<file path="src/rtl/shared_reg_arbiter_pkg.sv">
// Shared types and helpers for the round-robin shared-register arbiter.
package shared_reg_arbiter_pkg;

  localparam int unsigned MAX_REQ = 8;
  localparam int unsigned IDX_W   = 3;

  typedef enum logic {IDLE, GRANTED} state_t;

  typedef struct packed {
    logic             found;
    logic [IDX_W-1:0] idx;
  } rr_pick_t;

  function automatic int unsigned owner_width(input int unsigned n);
    return (n > 1) ? $clog2(n) : 1;
  endfunction

  // First set bit of vec[num-1:0], scanning upward from ptr with wrap-around.
  function automatic rr_pick_t rr_first(input logic [MAX_REQ-1:0] vec,
                                        input int unsigned num,
                                        input int unsigned ptr);
    rr_pick_t    pick;
    int unsigned cand;
    pick = '0;
    for (int unsigned i = 0; i < MAX_REQ; i++) begin
      cand = (ptr + i) % num;
      if (i < num && !pick.found && vec[cand[IDX_W-1:0]]) begin
        pick.found = 1'b1;
        pick.idx   = cand[IDX_W-1:0];
      end
    end
    return pick;
  endfunction

endpackage

</file>
<file path="src/rtl/shared_reg_store.sv">
// Enable-gated D register with synchronous clear; clear wins over enable.
module shared_reg_store #(
  parameter int unsigned WIDTH = 8
) (
  input  logic             clk,
  input  logic             clear,
  input  logic             en,
  input  logic [WIDTH-1:0] d,
  output logic [WIDTH-1:0] q,
  output logic [WIDTH-1:0] q_bar
);

  always_ff @(posedge clk) begin
    if (clear)   q <= '0;
    else if (en) q <= d;
  end

  assign q_bar = ~q;

endmodule

</file>
<file path="src/rtl/shared_reg_arbiter.sv">
// Round-robin arbiter with optional bounded lock, sequencing writes of the
// granted requester's data into one shared register.
module shared_reg_arbiter
  import shared_reg_arbiter_pkg::*;
#(
  parameter int unsigned NUM_REQ  = 4,
  parameter int unsigned WIDTH    = 8,
  parameter int unsigned MAX_HOLD = 4
) (
  input  logic                       clk,
  input  logic                       reset,
  input  logic [NUM_REQ-1:0]         req,
  input  logic [NUM_REQ-1:0]         lock,
  input  logic [NUM_REQ*WIDTH-1:0]   data,
  output logic [NUM_REQ-1:0]         gnt,
  output logic [NUM_REQ-1:0]         ack,
  output logic [$clog2(NUM_REQ)-1:0] owner,
  output logic                       busy,
  output logic [WIDTH-1:0]           q,
  output logic [WIDTH-1:0]           q_bar
);

  localparam int unsigned        OWNER_W   = owner_width(NUM_REQ);
  localparam int unsigned        HOLD_W    = $clog2(MAX_HOLD + 1);
  localparam logic [HOLD_W-1:0]  HOLD_LAST = HOLD_W'(MAX_HOLD - 1);
  localparam logic [OWNER_W-1:0] LAST_REQ  = OWNER_W'(NUM_REQ - 1);

  state_t             state_q, state_d;
  logic [OWNER_W-1:0] owner_q, owner_d;
  logic [OWNER_W-1:0] rr_ptr_q, rr_ptr_d;
  logic [OWNER_W-1:0] next_ptr;
  logic [HOLD_W-1:0]  hold_q, hold_d;
  logic [NUM_REQ-1:0] owner_hot;
  logic [MAX_REQ-1:0] scan_vec;
  logic               wr_en;
  logic               keep;
  logic [WIDTH-1:0]   wr_data;
  rr_pick_t           pick;

  always_ff @(posedge clk) begin
    if (reset) begin
      state_q  <= IDLE;
      owner_q  <= '0;
      rr_ptr_q <= '0;
      hold_q   <= '0;
    end else begin
      state_q  <= state_d;
      owner_q  <= owner_d;
      rr_ptr_q <= rr_ptr_d;
      hold_q   <= hold_d;
    end
  end

  // In GRANTED the scan already starts from the post-release pointer and
  // skips the owner, so a handover needs no idle bubble.
  always_comb begin
    wr_en    = (state_q == GRANTED) && req[owner_q];
    keep     = wr_en && lock[owner_q] && (hold_q < HOLD_LAST);
    next_ptr = (owner_q == LAST_REQ) ? '0 : owner_q + 1'b1;
    scan_vec = '0;
    scan_vec[NUM_REQ-1:0] = (state_q == GRANTED) ? (req & ~owner_hot) : req;
    pick     = rr_first(scan_vec, NUM_REQ,
                        (state_q == GRANTED) ? int'(next_ptr) : int'(rr_ptr_q));
    state_d  = state_q;
    owner_d  = owner_q;
    rr_ptr_d = rr_ptr_q;
    hold_d   = hold_q;
    case (state_q)
      IDLE: begin
        if (pick.found) begin
          state_d = GRANTED;
          owner_d = OWNER_W'(pick.idx);
          hold_d  = '0;
        end
      end
      GRANTED: begin
        if (keep) begin
          hold_d = hold_q + 1'b1;
        end else begin
          rr_ptr_d = next_ptr;
          hold_d   = '0;
          if (pick.found) owner_d = OWNER_W'(pick.idx);
          else            state_d = IDLE;
        end
      end
      default: state_d = IDLE;
    endcase
  end

  always_comb begin
    owner_hot = NUM_REQ'(1) << owner_q;
    busy      = (state_q == GRANTED);
    gnt       = busy  ? owner_hot : '0;
    ack       = wr_en ? owner_hot : '0;
    wr_data   = data[owner_q*WIDTH +: WIDTH];
  end

  assign owner = owner_q;

  shared_reg_store #(.WIDTH(WIDTH)) u_store (
    .clk   (clk),
    .clear (reset),
    .en    (wr_en),
    .d     (wr_data),
    .q     (q),
    .q_bar (q_bar)
  );

endmodule
</file>
<file path="config.mk">
export PLATFORM = asap7
export DESIGN_NAME = shared_reg_arbiter
export DESIGN_NICKNAME = d
export VERILOG_FILES = /design/src/rtl/shared_reg_arbiter_pkg.sv /design/src/rtl/shared_reg_store.sv /design/src/rtl/shared_reg_arbiter.sv
export SDC_FILE = /design/constraint.sdc
export NUM_CORES = 1
export LEC_CHECK = 0
export BUFFER_PORTS_ARGS = -buffer_cell BUFx2_ASAP7_75t_R
export CORE_MARGIN = 1
export CORE_UTILIZATION = 53
export CORNER = BC
export CTS_BUF_LIST = BUFx16f_ASAP7_75t_R
export DETAILED_ROUTE_END_ITERATION = 12
export MAX_ROUTING_LAYER = M5
export PLACE_DENSITY = 0.86
export SLEW_MARGIN = 20
export SYNTH_ARGS = -nofsm -noshare
export SYNTH_HDL_FRONTEND = slang
export SYNTH_HIERARCHICAL = 1
export SYNTH_MINIMUM_KEEP_SIZE = 0
export SYNTH_SLANG_ARGS = --single-unit
</file>
<file path="constraint.sdc">
# times in ps, capacitances in fF
create_clock -name clk -period 320 [get_ports clk]
set_input_delay 32 -clock clk [delete_from_list [all_inputs] [get_ports clk]]
set_output_delay 32 -clock clk [all_outputs]
set_load 1 [all_outputs]
</file>
==> results of run 1 <==
layer usage:
layer / up-vias / global-route usage (%) / wire length, um
M3: 126 / 15.7 / 200
M7: - / - / 0
M1: 778 / - / -
M4: 41 / 2.00 / 38
M6: 0 / - / 0
M5: 0 / 5.34 / 37
M2: 907 / 19.4 / 177
worst max path at each step:
stage,slack [ps],startpoint,to,cells past startpoint
6_report,49,owner[0]$_SDFFE_PP0P_,ack[0],5
4_1_cts,53,owner[0]$_SDFFE_PP0P_,ack[0],5
2_1_floorplan,115,owner[1]$_SDFFE_PP0P_,owner[0]$_SDFFE_PP0P_,9
5_1_grt,41,owner[0]$_SDFFE_PP0P_,ack[0],5
3_3_place_gp,65,owner[0]$_SDFFE_PP0P_,owner[0]$_SDFFE_PP0P_,6
3_5_place_dp,64,owner[0]$_SDFFE_PP0P_,owner[0]$_SDFFE_PP0P_,6
power groups by stage:
stage,sequential (uW),clock (uW),combinational (uW)
after floorplan,132,0,328
after global placement,141,0,367
after detailed placement,141,0,370
after CTS,140,118,371
after global routing,143,121,386
final,140,117,369
cell type report:
| class | instances | area, um2 |
|---|---|---|
| clock buffer | 3 | 0.962 |
| clock inverter | 1 | 0.0583 |
| fill | 201 | 11.5 |
| inverter | 18 | 0.831 |
| multi-input combinational | 149 | 14.9 |
| sequential | 15 | 4.37 |
| tap | 46 | 1.34 |
| timing repair buffer | 71 | 5.22 |
stage by stage:
step,util [%],setup WS [ps],instance area (um2),hold slack [ps]
detailed placement,68.0,63.6,26.7,39.3
global route,70.6,41.4,27.7,26.9
finish,70.6,49.0,27.7,26.3
CTS,70.6,53.0,27.7,26.3
global placement,68.0,65.5,26.7,40.0
floorplan,-,115,21.5,37.9
state kept, by name (all words and copies together), names as in the netlist:
signal     flops
busy           1
owner          2
hold_q         2
u_store/q      8
rr_ptr_q       2
placed cells by master, fill, tap and decap left out, types with 8 or more instances in the layout:
| cell | n |
|---|---|
| INVx1 | 16 |
| AND2x2 | 27 |
| AO21x1 | 27 |
| AOI21x1 | 10 |
| AND3x1 | 8 |
| DFFHQNx1 | 15 |
| NAND2x1 | 8 |
| OA21x2 | 13 |
| BUFx2 | 68 |
| OR2x2 | 16 |
kinds of logic after synthesis:
kind of cell,after synthesis
xor+xnor,1
flops,15
compound gates,71
simple gates,77
buf+inv,32
==> flow_metrics.tcl, run 1 <==
set metrics [dict create \
    numPortBuffers 68 \
    tritoncts.num_buffers 3 \
    rsz0062_at_grt "no" \
    yosys.area.top_type "DFFHQNx1" \
    routed_wl_um 453 \
    critPathCaptureType "primary output" \
    synth_compound_area_share_pct 35.7 \
    async_flop_share_pct 0 \
    ys_types 29 \
    root_buffer "BUFx16f" \
    yosys.area_share.simple_pct 32.8 \
    clkLatencyLatePin_ps 28 \
    grt_pass1_vias 1762 \
    crit_type "reg2out" \
    rr_startpoint "owner[0]$_SDFFE_PP0P_" \
    stdcell_count 303 \
    syn_inst 196 \
    skew_ps 1.19 \
    slew_violations 0 \
    crit_required_ps 288 \
    seqPwrFrac_pct 22.4 \
    critPathArrivalTime_ps 239 \
    drt_iter0_drc 68 \
    drtPass1Iterations 2 \
    cts.sinks 15 \
    initial_core_util_pct 54.9 \
    switching_share_pct 36.9 \
    critPathBufInv 2 \
    start_kind "flop" \
    synth_area_leaders "DFFHQNx1 20%, AND2x2 11%, AO21x1 11%" \
    combPwrFrac_pct 58.9 \
    wire_per_inst_um 1.50 \
    ctsHoldBuffers 0 \
    synthAdderAreaFrac_pct 0 \
    cp_slowest_stage_delay_ps 79 \
    dieHeight_um 8.37 \
    crit_slowest_cell "DFFHQNx1" \
    cp_cell_sequence "NOR2x1, AO22x2, BUFx3, AND3x1, BUFx2" \
    syn_to_final_growth_pct 28.7 \
    grt_max_degree 30 \
    drc_errors 0 \
    syn_nets 238 \
    path_delay_family "flip-flops" \
    vias_per_cell 6.11 \
    grt_pass1_wl_um 767 \
    syn-cell-area_um2 21.5 \
    slew-limit-headroom_pct 65.0 \
    power.internal_uw 395 \
    clk_pin_slew_ps 7 \
    cap_violations 0 \
    clkPwrFrac_pct 18.7 \
    synth_top_area_share_pct 20.3 \
    dieArea_um2 70.1 \
    period_needed_ps 271 \
    crit_fanout 21 \
    synth_top_flop_cell "DFFHQNx1" \
    reg2reg_slack_ps 63 \
    fin_total_pwr_uw 626 \
    grt_usage_pct 11.2 \
    cts_max_level 1 \
    coreArea_um2 39.2 \
    ys_ff_latch 15 \
    die_w_um 8.37 \
    num_vias 1852 \
    min_from "reset" \
    cts_tree "done" \
    antenna_cells 0 \
    ys_warn_count 33 \
    status "finished clean" \
    vdd_drop_max_uv 5740 \
    fp-row-count 23 \
    boundaryPins 69 \
    drt.antenna.violating_nets 0 \
    dp.final_hpwl_um 373 \
    cts_resized 0 \
    r2r_end "owner[0]$_SDFFE_PP0P_" \
    grt_overflow 0 \
    hold_depth 2 \
    post-route-period-util_pct 84.7 \
    dp.cells 299 \
    clk_path_buf_depth 2 \
    final-hold-violation-count 0 \
    hold_class "in2reg" \
    seq_area_frac_synth_pct 20.3 \
    cts_setup_buffers 0 \
    tightest_slew_ps 112 \
    rr_worst_depth 6 \
    synth-xor-area-share_pct 0.745 \
    nets 300 \
    fmax_ghz 3.69 \
    synth_comb_area_leader "compound AO/OA/AOI/OAI gates" \
    gp_congestion 0.551 \
    p_leak_uw 0.0193 \
    powerDensity_mw_per_mm2 22600 \
    hold_path_end "u_store/q[4]$_SDFFE_PP0P_" \
    setup_viol 0 \
    setup-tns-final_ps 0 \
    synthTopCellsByCount "27 x AND2x2, 27 x AO21x1, 16 x INVx1, 16 x OR2x2, 15 x DFFHQNx1" \
    drive_above_1_share_pct 58.0 \
    p_switching_uw 231 \
    avgSynthCellArea_um2 0.110 \
]
(Power assumes the default switching activity.)
==> run 2: changes to the inputs <==
--- a/config.mk
+++ b/config.mk
@@ -5,14 +5,15 @@
 export SDC_FILE = /design/constraint.sdc
 export NUM_CORES = 1
 export LEC_CHECK = 0
+export ABC_AREA = 1
 export BUFFER_PORTS_ARGS = -buffer_cell BUFx2_ASAP7_75t_R
 export CORE_MARGIN = 1
-export CORE_UTILIZATION = 53
+export CORE_UTILIZATION = 51
 export CORNER = BC
 export CTS_BUF_LIST = BUFx16f_ASAP7_75t_R
 export DETAILED_ROUTE_END_ITERATION = 12
 export MAX_ROUTING_LAYER = M5
-export PLACE_DENSITY = 0.86
+export PLACE_DENSITY = 0.82
 export SLEW_MARGIN = 20
 export SYNTH_ARGS = -nofsm -noshare
 export SYNTH_HDL_FRONTEND = slang
==> constraint.sdc (replaced) <==
# times in ps, capacitances in fF
create_clock -name clk -period 273 [get_ports clk]
set_input_delay 27.3 -clock clk [delete_from_list [all_inputs] [get_ports clk]]
set_output_delay 27.3 -clock clk [all_outputs]
set_load 1 [all_outputs]
==> flow_metrics.tcl, run 2 <==
set metrics [dict create \
    cts_tree "done" \
    vias_per_cell 5.89 \
    cp_slowest_stage_delay_ps 54 \
    hold_depth 2 \
    drive_above_1_share_pct 49.1 \
    coreArea_um2 45.9 \
    routed_wl_um 515 \
    avgSynthCellArea_um2 0.128 \
    drt.antenna.violating_nets 0 \
    syn-cell-area_um2 24.0 \
    rr_worst_depth 12 \
    ctsHoldBuffers 0 \
    drc_errors 0 \
    synth_area_leaders "DFFHQNx1 18%, NOR2x2 15%, OAI21x1 8.7%" \
    cpMostUsedCell "NOR2x2" \
    syn_to_final_growth_pct 30.8 \
    grt_overflow 0 \
    post-route-period-util_pct 94.6 \
    antenna_cells 0 \
    grt_max_degree 10 \
    hold_class "in2reg" \
    ys_ff_latch 15 \
    cap_violations 0 \
    setup-tns-final_ps 0 \
    nets 308 \
    fp-row-count 25 \
    syn_nets 230 \
    period_needed_ps 258 \
    die_w_um 8.86 \
    layout_commonest_cell "BUFx2" \
    initial_core_util_pct 52.3 \
    multiInputGateArea_um2 16.6 \
    crit_type "reg2reg" \
    slew-limit-headroom_pct 76.9 \
    cts_setup_buffers 0 \
    grt_pass1_wl_um 837 \
    syn_inst 188 \
    grt_usage_pct 10.8 \
    setup_viol 0 \
    gp_congestion 0.579 \
    status "finished clean" \
    powerDensity_mw_per_mm2 34300 \
    crit_required_ps 291 \
    crit_slowest_cell "DFFHQNx1" \
    start_kind "flop" \
    dieHeight_um 8.86 \
    final-hold-violation-count 0 \
    critPathArrivalTime_ps 276 \
    drtPass1Iterations 3 \
    synthTopCellsByCount "24 x NOR2x2, 23 x INVx1, 20 x NAND2x1" \
    m3_length_um 240 \
    grt_pass1_vias 1900 \
    drt_iter0_drc 46 \
    ys_types 33 \
    num_vias 1855 \
    slew_violations 0 \
    clk_pin_slew_ps 7 \
    cts_max_level 1 \
    cts_resized 0 \
    clk_path_buf_depth 2 \
    p_leak_uw 0.0189 \
    ys_warn_count 33 \
    root_buffer "BUFx16f" \
    rsz0062_at_grt "no" \
    skew_ps 0.929 \
    cp_cell_sequence "BUFx3, NAND2x1, NAND2x2, NOR2x1, OAI21x1, NAND2x1, AOI21x1, NOR3x2, NOR2x2, INVx3, NOR2x2, NOR2x2" \
    dp.final_hpwl_um 453 \
    vdd_drop_max_uv 7610 \
    fmax_ghz 3.87 \
    synth_top_flop_cell "DFFHQNx1" \
    wirelength_m2_um 192 \
    hold_slack_ps 16.1 \
    wl_m4_um 50 \
    crit_fanout 6 \
    ff_latch_area_um2 4.37 \
    dieArea_um2 78.6 \
    numPortBuffers 68 \
    tightest_slew_ps 74.0 \
    tritoncts.num_buffers 3 \
    wire_per_inst_um 1.63 \
    synth_most_common_cell "NOR2x2" \
    largest_reg_flops 8 \
    async_flop_share_pct 0 \
    clkLatencyLatePin_ps 27 \
    cts.sinks 15 \
    seq_area_frac_synth_pct 18.2 \
    num-fill-cells 256 \
    yosys.area.top_type "DFFHQNx1" \
    final_cell_mix "68 x BUFx2, 24 x NOR2x2, 24 x INVx1" \
    boundaryPins 69 \
    synth_top_area_share_pct 18.2 \
    top_register "u_store/q" \
    critPathCaptureType "flop" \
]
run 2: changes by cell type after synthesis, moves of 8 or more:
cell / previous run / this run
AO21x1: 27 / 3
NOR2x2: 0 / 24
AND2x2: 27 / 5
OR2x2: 16 / 1
NAND2x1: 8 / 20
OAI21x1: 6 / 18
OA21x2: 13 / 2
NOR2x1: 6 / 16
AND3x1: 8 / 0
AO221x1: 0 / 8
run 2: cell type report:
type	instances	area share [%]
Clock buffer	3	3.06
Clock inverter	1	0.139
Inverter	30	6.08
Multi-Input combinational cell	136	52.9
Sequential cell	15	13.9
Tap cell	50	4.64
Timing Repair Buffer	80	19.3
run 2: power breakdown:
| group | internal (uW) | switching, uW |
|---|---|---|
| clock | 101 | 35.9 |
| sequential | 137 | 26.4 |
| combinational | 300 | 479 |
run 2: kinds of logic (layout without fill, tap and decap cells):
| family | Yosys count | count (layout) | share of synthesized area (%) |
|---|---|---|---|
| compound gates | 57 | 57 | 30.2 |
| buf+inv | 37 | 114 | 12.6 |
| flops | 15 | 15 | 18.2 |
| simple gates | 75 | 75 | 36.2 |
| xor+xnor | 4 | 4 | 2.79 |
run 2: final timing paths:
kind / startpoint / endpoint / slack (ps)
worst max-delay path: busy$_SDFF_PP0_ / owner[0]$_SDFFE_PP0P_ / 15
worst min-delay path: reset / rr_ptr_q[0]$_SDFFE_PP0P_ / 16
worst max register to register: busy$_SDFF_PP0_ / owner[0]$_SDFFE_PP0P_ / 15
worst min register to register: hold_q[1]$_SDFFE_PP0P_ / hold_q[1]$_SDFFE_PP0P_ / 36
run 2: through the flow:
step	cell area, um2	setup WS, ps	power (uW)	instances	util [%]
floorplan	24.0	37.1	838	188	-
global placement	30.4	15.2	941	311	66.3
detailed placement	30.4	11.7	947	311	66.3
CTS	31.4	15.0	1090	315	68.4
global route	31.4	3.95	1120	315	68.4
finish	31.4	14.8	1080	315	68.4
run 2: worst max-delay path, delay by kind of cell, from the launching register on:
family	cells	cell delay [ps]
AND/OR/NAND/NOR	8	121
flip-flops	1	54
AO/OA/AOI/OAI	2	32
buffers and inverters	2	38
run 2: routing by layer:
metal | track usage [%] | share of wire, % | vias to the layer above
M1 | - | - | 769
M2 | 17.3 | 37 | 952
M3 | 17.4 | 47 | 98
M4 | 3.01 | 9.7 | 36
M5 | 2.27 | 6.0 | 0
M6 | - | 0 | 0
M7 | - | 0 | -
==> run 3: changes to the inputs <==
--- a/config.mk
+++ b/config.mk
@@ -7,13 +7,15 @@
 export LEC_CHECK = 0
 export ABC_AREA = 1
 export BUFFER_PORTS_ARGS = -buffer_cell BUFx2_ASAP7_75t_R
+export CELL_PAD_IN_SITES_DETAIL_PLACEMENT = 1
+export CELL_PAD_IN_SITES_GLOBAL_PLACEMENT = 2
 export CORE_MARGIN = 1
-export CORE_UTILIZATION = 51
+export CORE_UTILIZATION = 31
 export CORNER = BC
 export CTS_BUF_LIST = BUFx16f_ASAP7_75t_R
 export DETAILED_ROUTE_END_ITERATION = 12
 export MAX_ROUTING_LAYER = M5
-export PLACE_DENSITY = 0.82
+export PLACE_DENSITY_LB_ADDON = 0.1
 export SLEW_MARGIN = 20
 export SYNTH_ARGS = -nofsm -noshare
 export SYNTH_HDL_FRONTEND = slang
==> flow_metrics.tcl, run 3 (synthesis results as in run 2) <==
set metrics [dict create \
    grt_pass1_vias 1872 \
    nets 307 \
    drive_above_1_share_pct 48.9 \
    coreArea_um2 75.6 \
    skew_ps 0.969 \
    drt.antenna.violating_nets 0 \
    cts_max_level 1 \
    dieArea_um2 117 \
    clk_path_buf_depth 2 \
    hold_class "in2reg" \
    grt_pass1_wl_um 893 \
    antenna_cells 0 \
    final-hold-violation-count 0 \
    fin_total_pwr_uw 1070 \
    root_buffer "BUFx16f" \
    setup-tns-final_ps 0 \
    fmax_ghz 3.87 \
    drtPass1Iterations 4 \
    cts.sinks 15 \
    routed_wl_um 558 \
    p_leak_uw 0.0187 \
    crit_fanout 9 \
    slew-limit-headroom_pct 78.2 \
    cp_cell_sequence "BUFx3, AOI21x1, NAND2x1, OAI21x1, NAND2x2, AOI21x1, NOR3x2, NOR2x2, INVx3, NOR2x2, NOR2x2" \
    critPathBufInv 2 \
    largest_reg_flops 8 \
    status "finished clean" \
    rsz0062_at_grt "no" \
    cts_setup_buffers 0 \
    final_cell_mix "68 x BUFx2, 24 x NOR2x2, 24 x INVx1" \
    drt_iter0_drc 40 \
    grt_max_degree 10 \
    numPortBuffers 68 \
    period_needed_ps 258 \
    ctsHoldBuffers 0 \
    stdcell_area_um2 31.7 \
    crit_required_ps 291 \
    die_w_um 10.8 \
    boundaryPins 69 \
    powerDensity_mw_per_mm2 33900 \
    initial_core_util_pct 31.8 \
    num_vias 1775 \
    cp_slowest_stage_delay_ps 52 \
    critPathArrivalTime_ps 277 \
    vias_per_cell 5.41 \
    cts_tree "done" \
    setup_viol 0 \
    dp.final_hpwl_um 504 \
    grt_overflow 0 \
    top_register "u_store/q" \
    slew_violations 0 \
    tritoncts.num_buffers 3 \
    gp_congestion 0.576 \
    fp-row-count 32 \
    cap_violations 0 \
    cts_resized 0 \
    critPathCaptureType "flop" \
    crit_slowest_cell "DFFHQNx1" \
    cpMostUsedCell "NOR2x2" \
    path_delay_family "simple AND/OR/NAND/NOR gates" \
    clk_pin_slew_ps 7 \
    post-route-period-util_pct 94.6 \
    layout_commonest_cell "BUFx2" \
    drc_errors 0 \
    grt_usage_pct 8.06 \
    syn_to_final_growth_pct 31.9 \
    start_kind "flop" \
    vdd_drop_max_uv 5740 \
    crit_type "reg2reg" \
    wire_per_inst_um 1.70 \
    dieHeight_um 10.8 \
    post_dp_cell_area_um2 30.7 \
    clkLatencyLatePin_ps 28 \
    tightest_slew_ps 69.8 \
]
## run 3: changes by cell type in the layout (fill, tap and decap cells not counted)
cell / change
BUFx6f: -1
## run 3: per-stage QoR
stage / setup slack, ps / hold slack [ps] / cells / utilization [%]
5_1_grt: 1.84 / 16.0 / 328 / 41.9
6_report: 14.6 / 15.9 / 328 / 41.9
3_3_place_gp: 13.2 / 35.2 / 324 / 40.6
4_1_cts: 13.7 / 14.9 / 328 / 41.9
3_5_place_dp: 10.8 / 35.1 / 324 / 40.6
2_1_floorplan: 37.1 / 24.0 / 188 / -
## run 3: routing by layer
| metal | up-vias | wire length, um | track usage (%) |
|---|---|---|---|
| M1 | 767 | - | - |
| M2 | 878 | 262 | 15.6 |
| M3 | 88 | 213 | 10.1 |
| M4 | 42 | 34 | 1.78 |
| M5 | 0 | 48 | 3.07 |
| M6 | 0 | 0 | - |
| M7 | - | 0 | - |
## run 3: where the power goes
part | internal, uW | switching [uW]
logic | 296 | 476
clock network | 101 | 35.9
registers | 137 | 26.7
## run 3: worst reg2reg max path, stage by stage (launching register included)
cell and delay [ps]:
DFFHQNx1 52, BUFx3 26, AOI21x1 31, NAND2x1 23
OAI21x1 20, NAND2x2 17, AOI21x1 18, NOR3x2 18
NOR2x2 15, INVx3 11, NOR2x2 11, NOR2x2 7
## run 3: final timing paths
kind / depth (start not counted) / slack [ps] / start / endpoint
max: 11 / 15 / busy$_SDFF_PP0_ / owner[1]$_SDFFE_PP0P_
min: 2 / 16 / reset / rr_ptr_q[0]$_SDFFE_PP0P_
max reg2reg: 11 / 15 / busy$_SDFF_PP0_ / owner[1]$_SDFFE_PP0P_
min reg2reg: 1 / 36 / hold_q[1]$_SDFFE_PP0P_ / hold_q[1]$_SDFFE_PP0P_
## run 3: cell type report
| type | instances | area [um2] |
|---|---|---|
| flip-flops and latches | 15 | 4.37 |
| inverters | 30 | 1.91 |
| fillers | 518 | 43.9 |
| repair buffers | 79 | 5.92 |
| multi-input cells | 136 | 16.6 |
| well taps | 64 | 1.87 |
| clock inverters | 1 | 0.0437 |
| clock buffers | 3 | 0.962 |
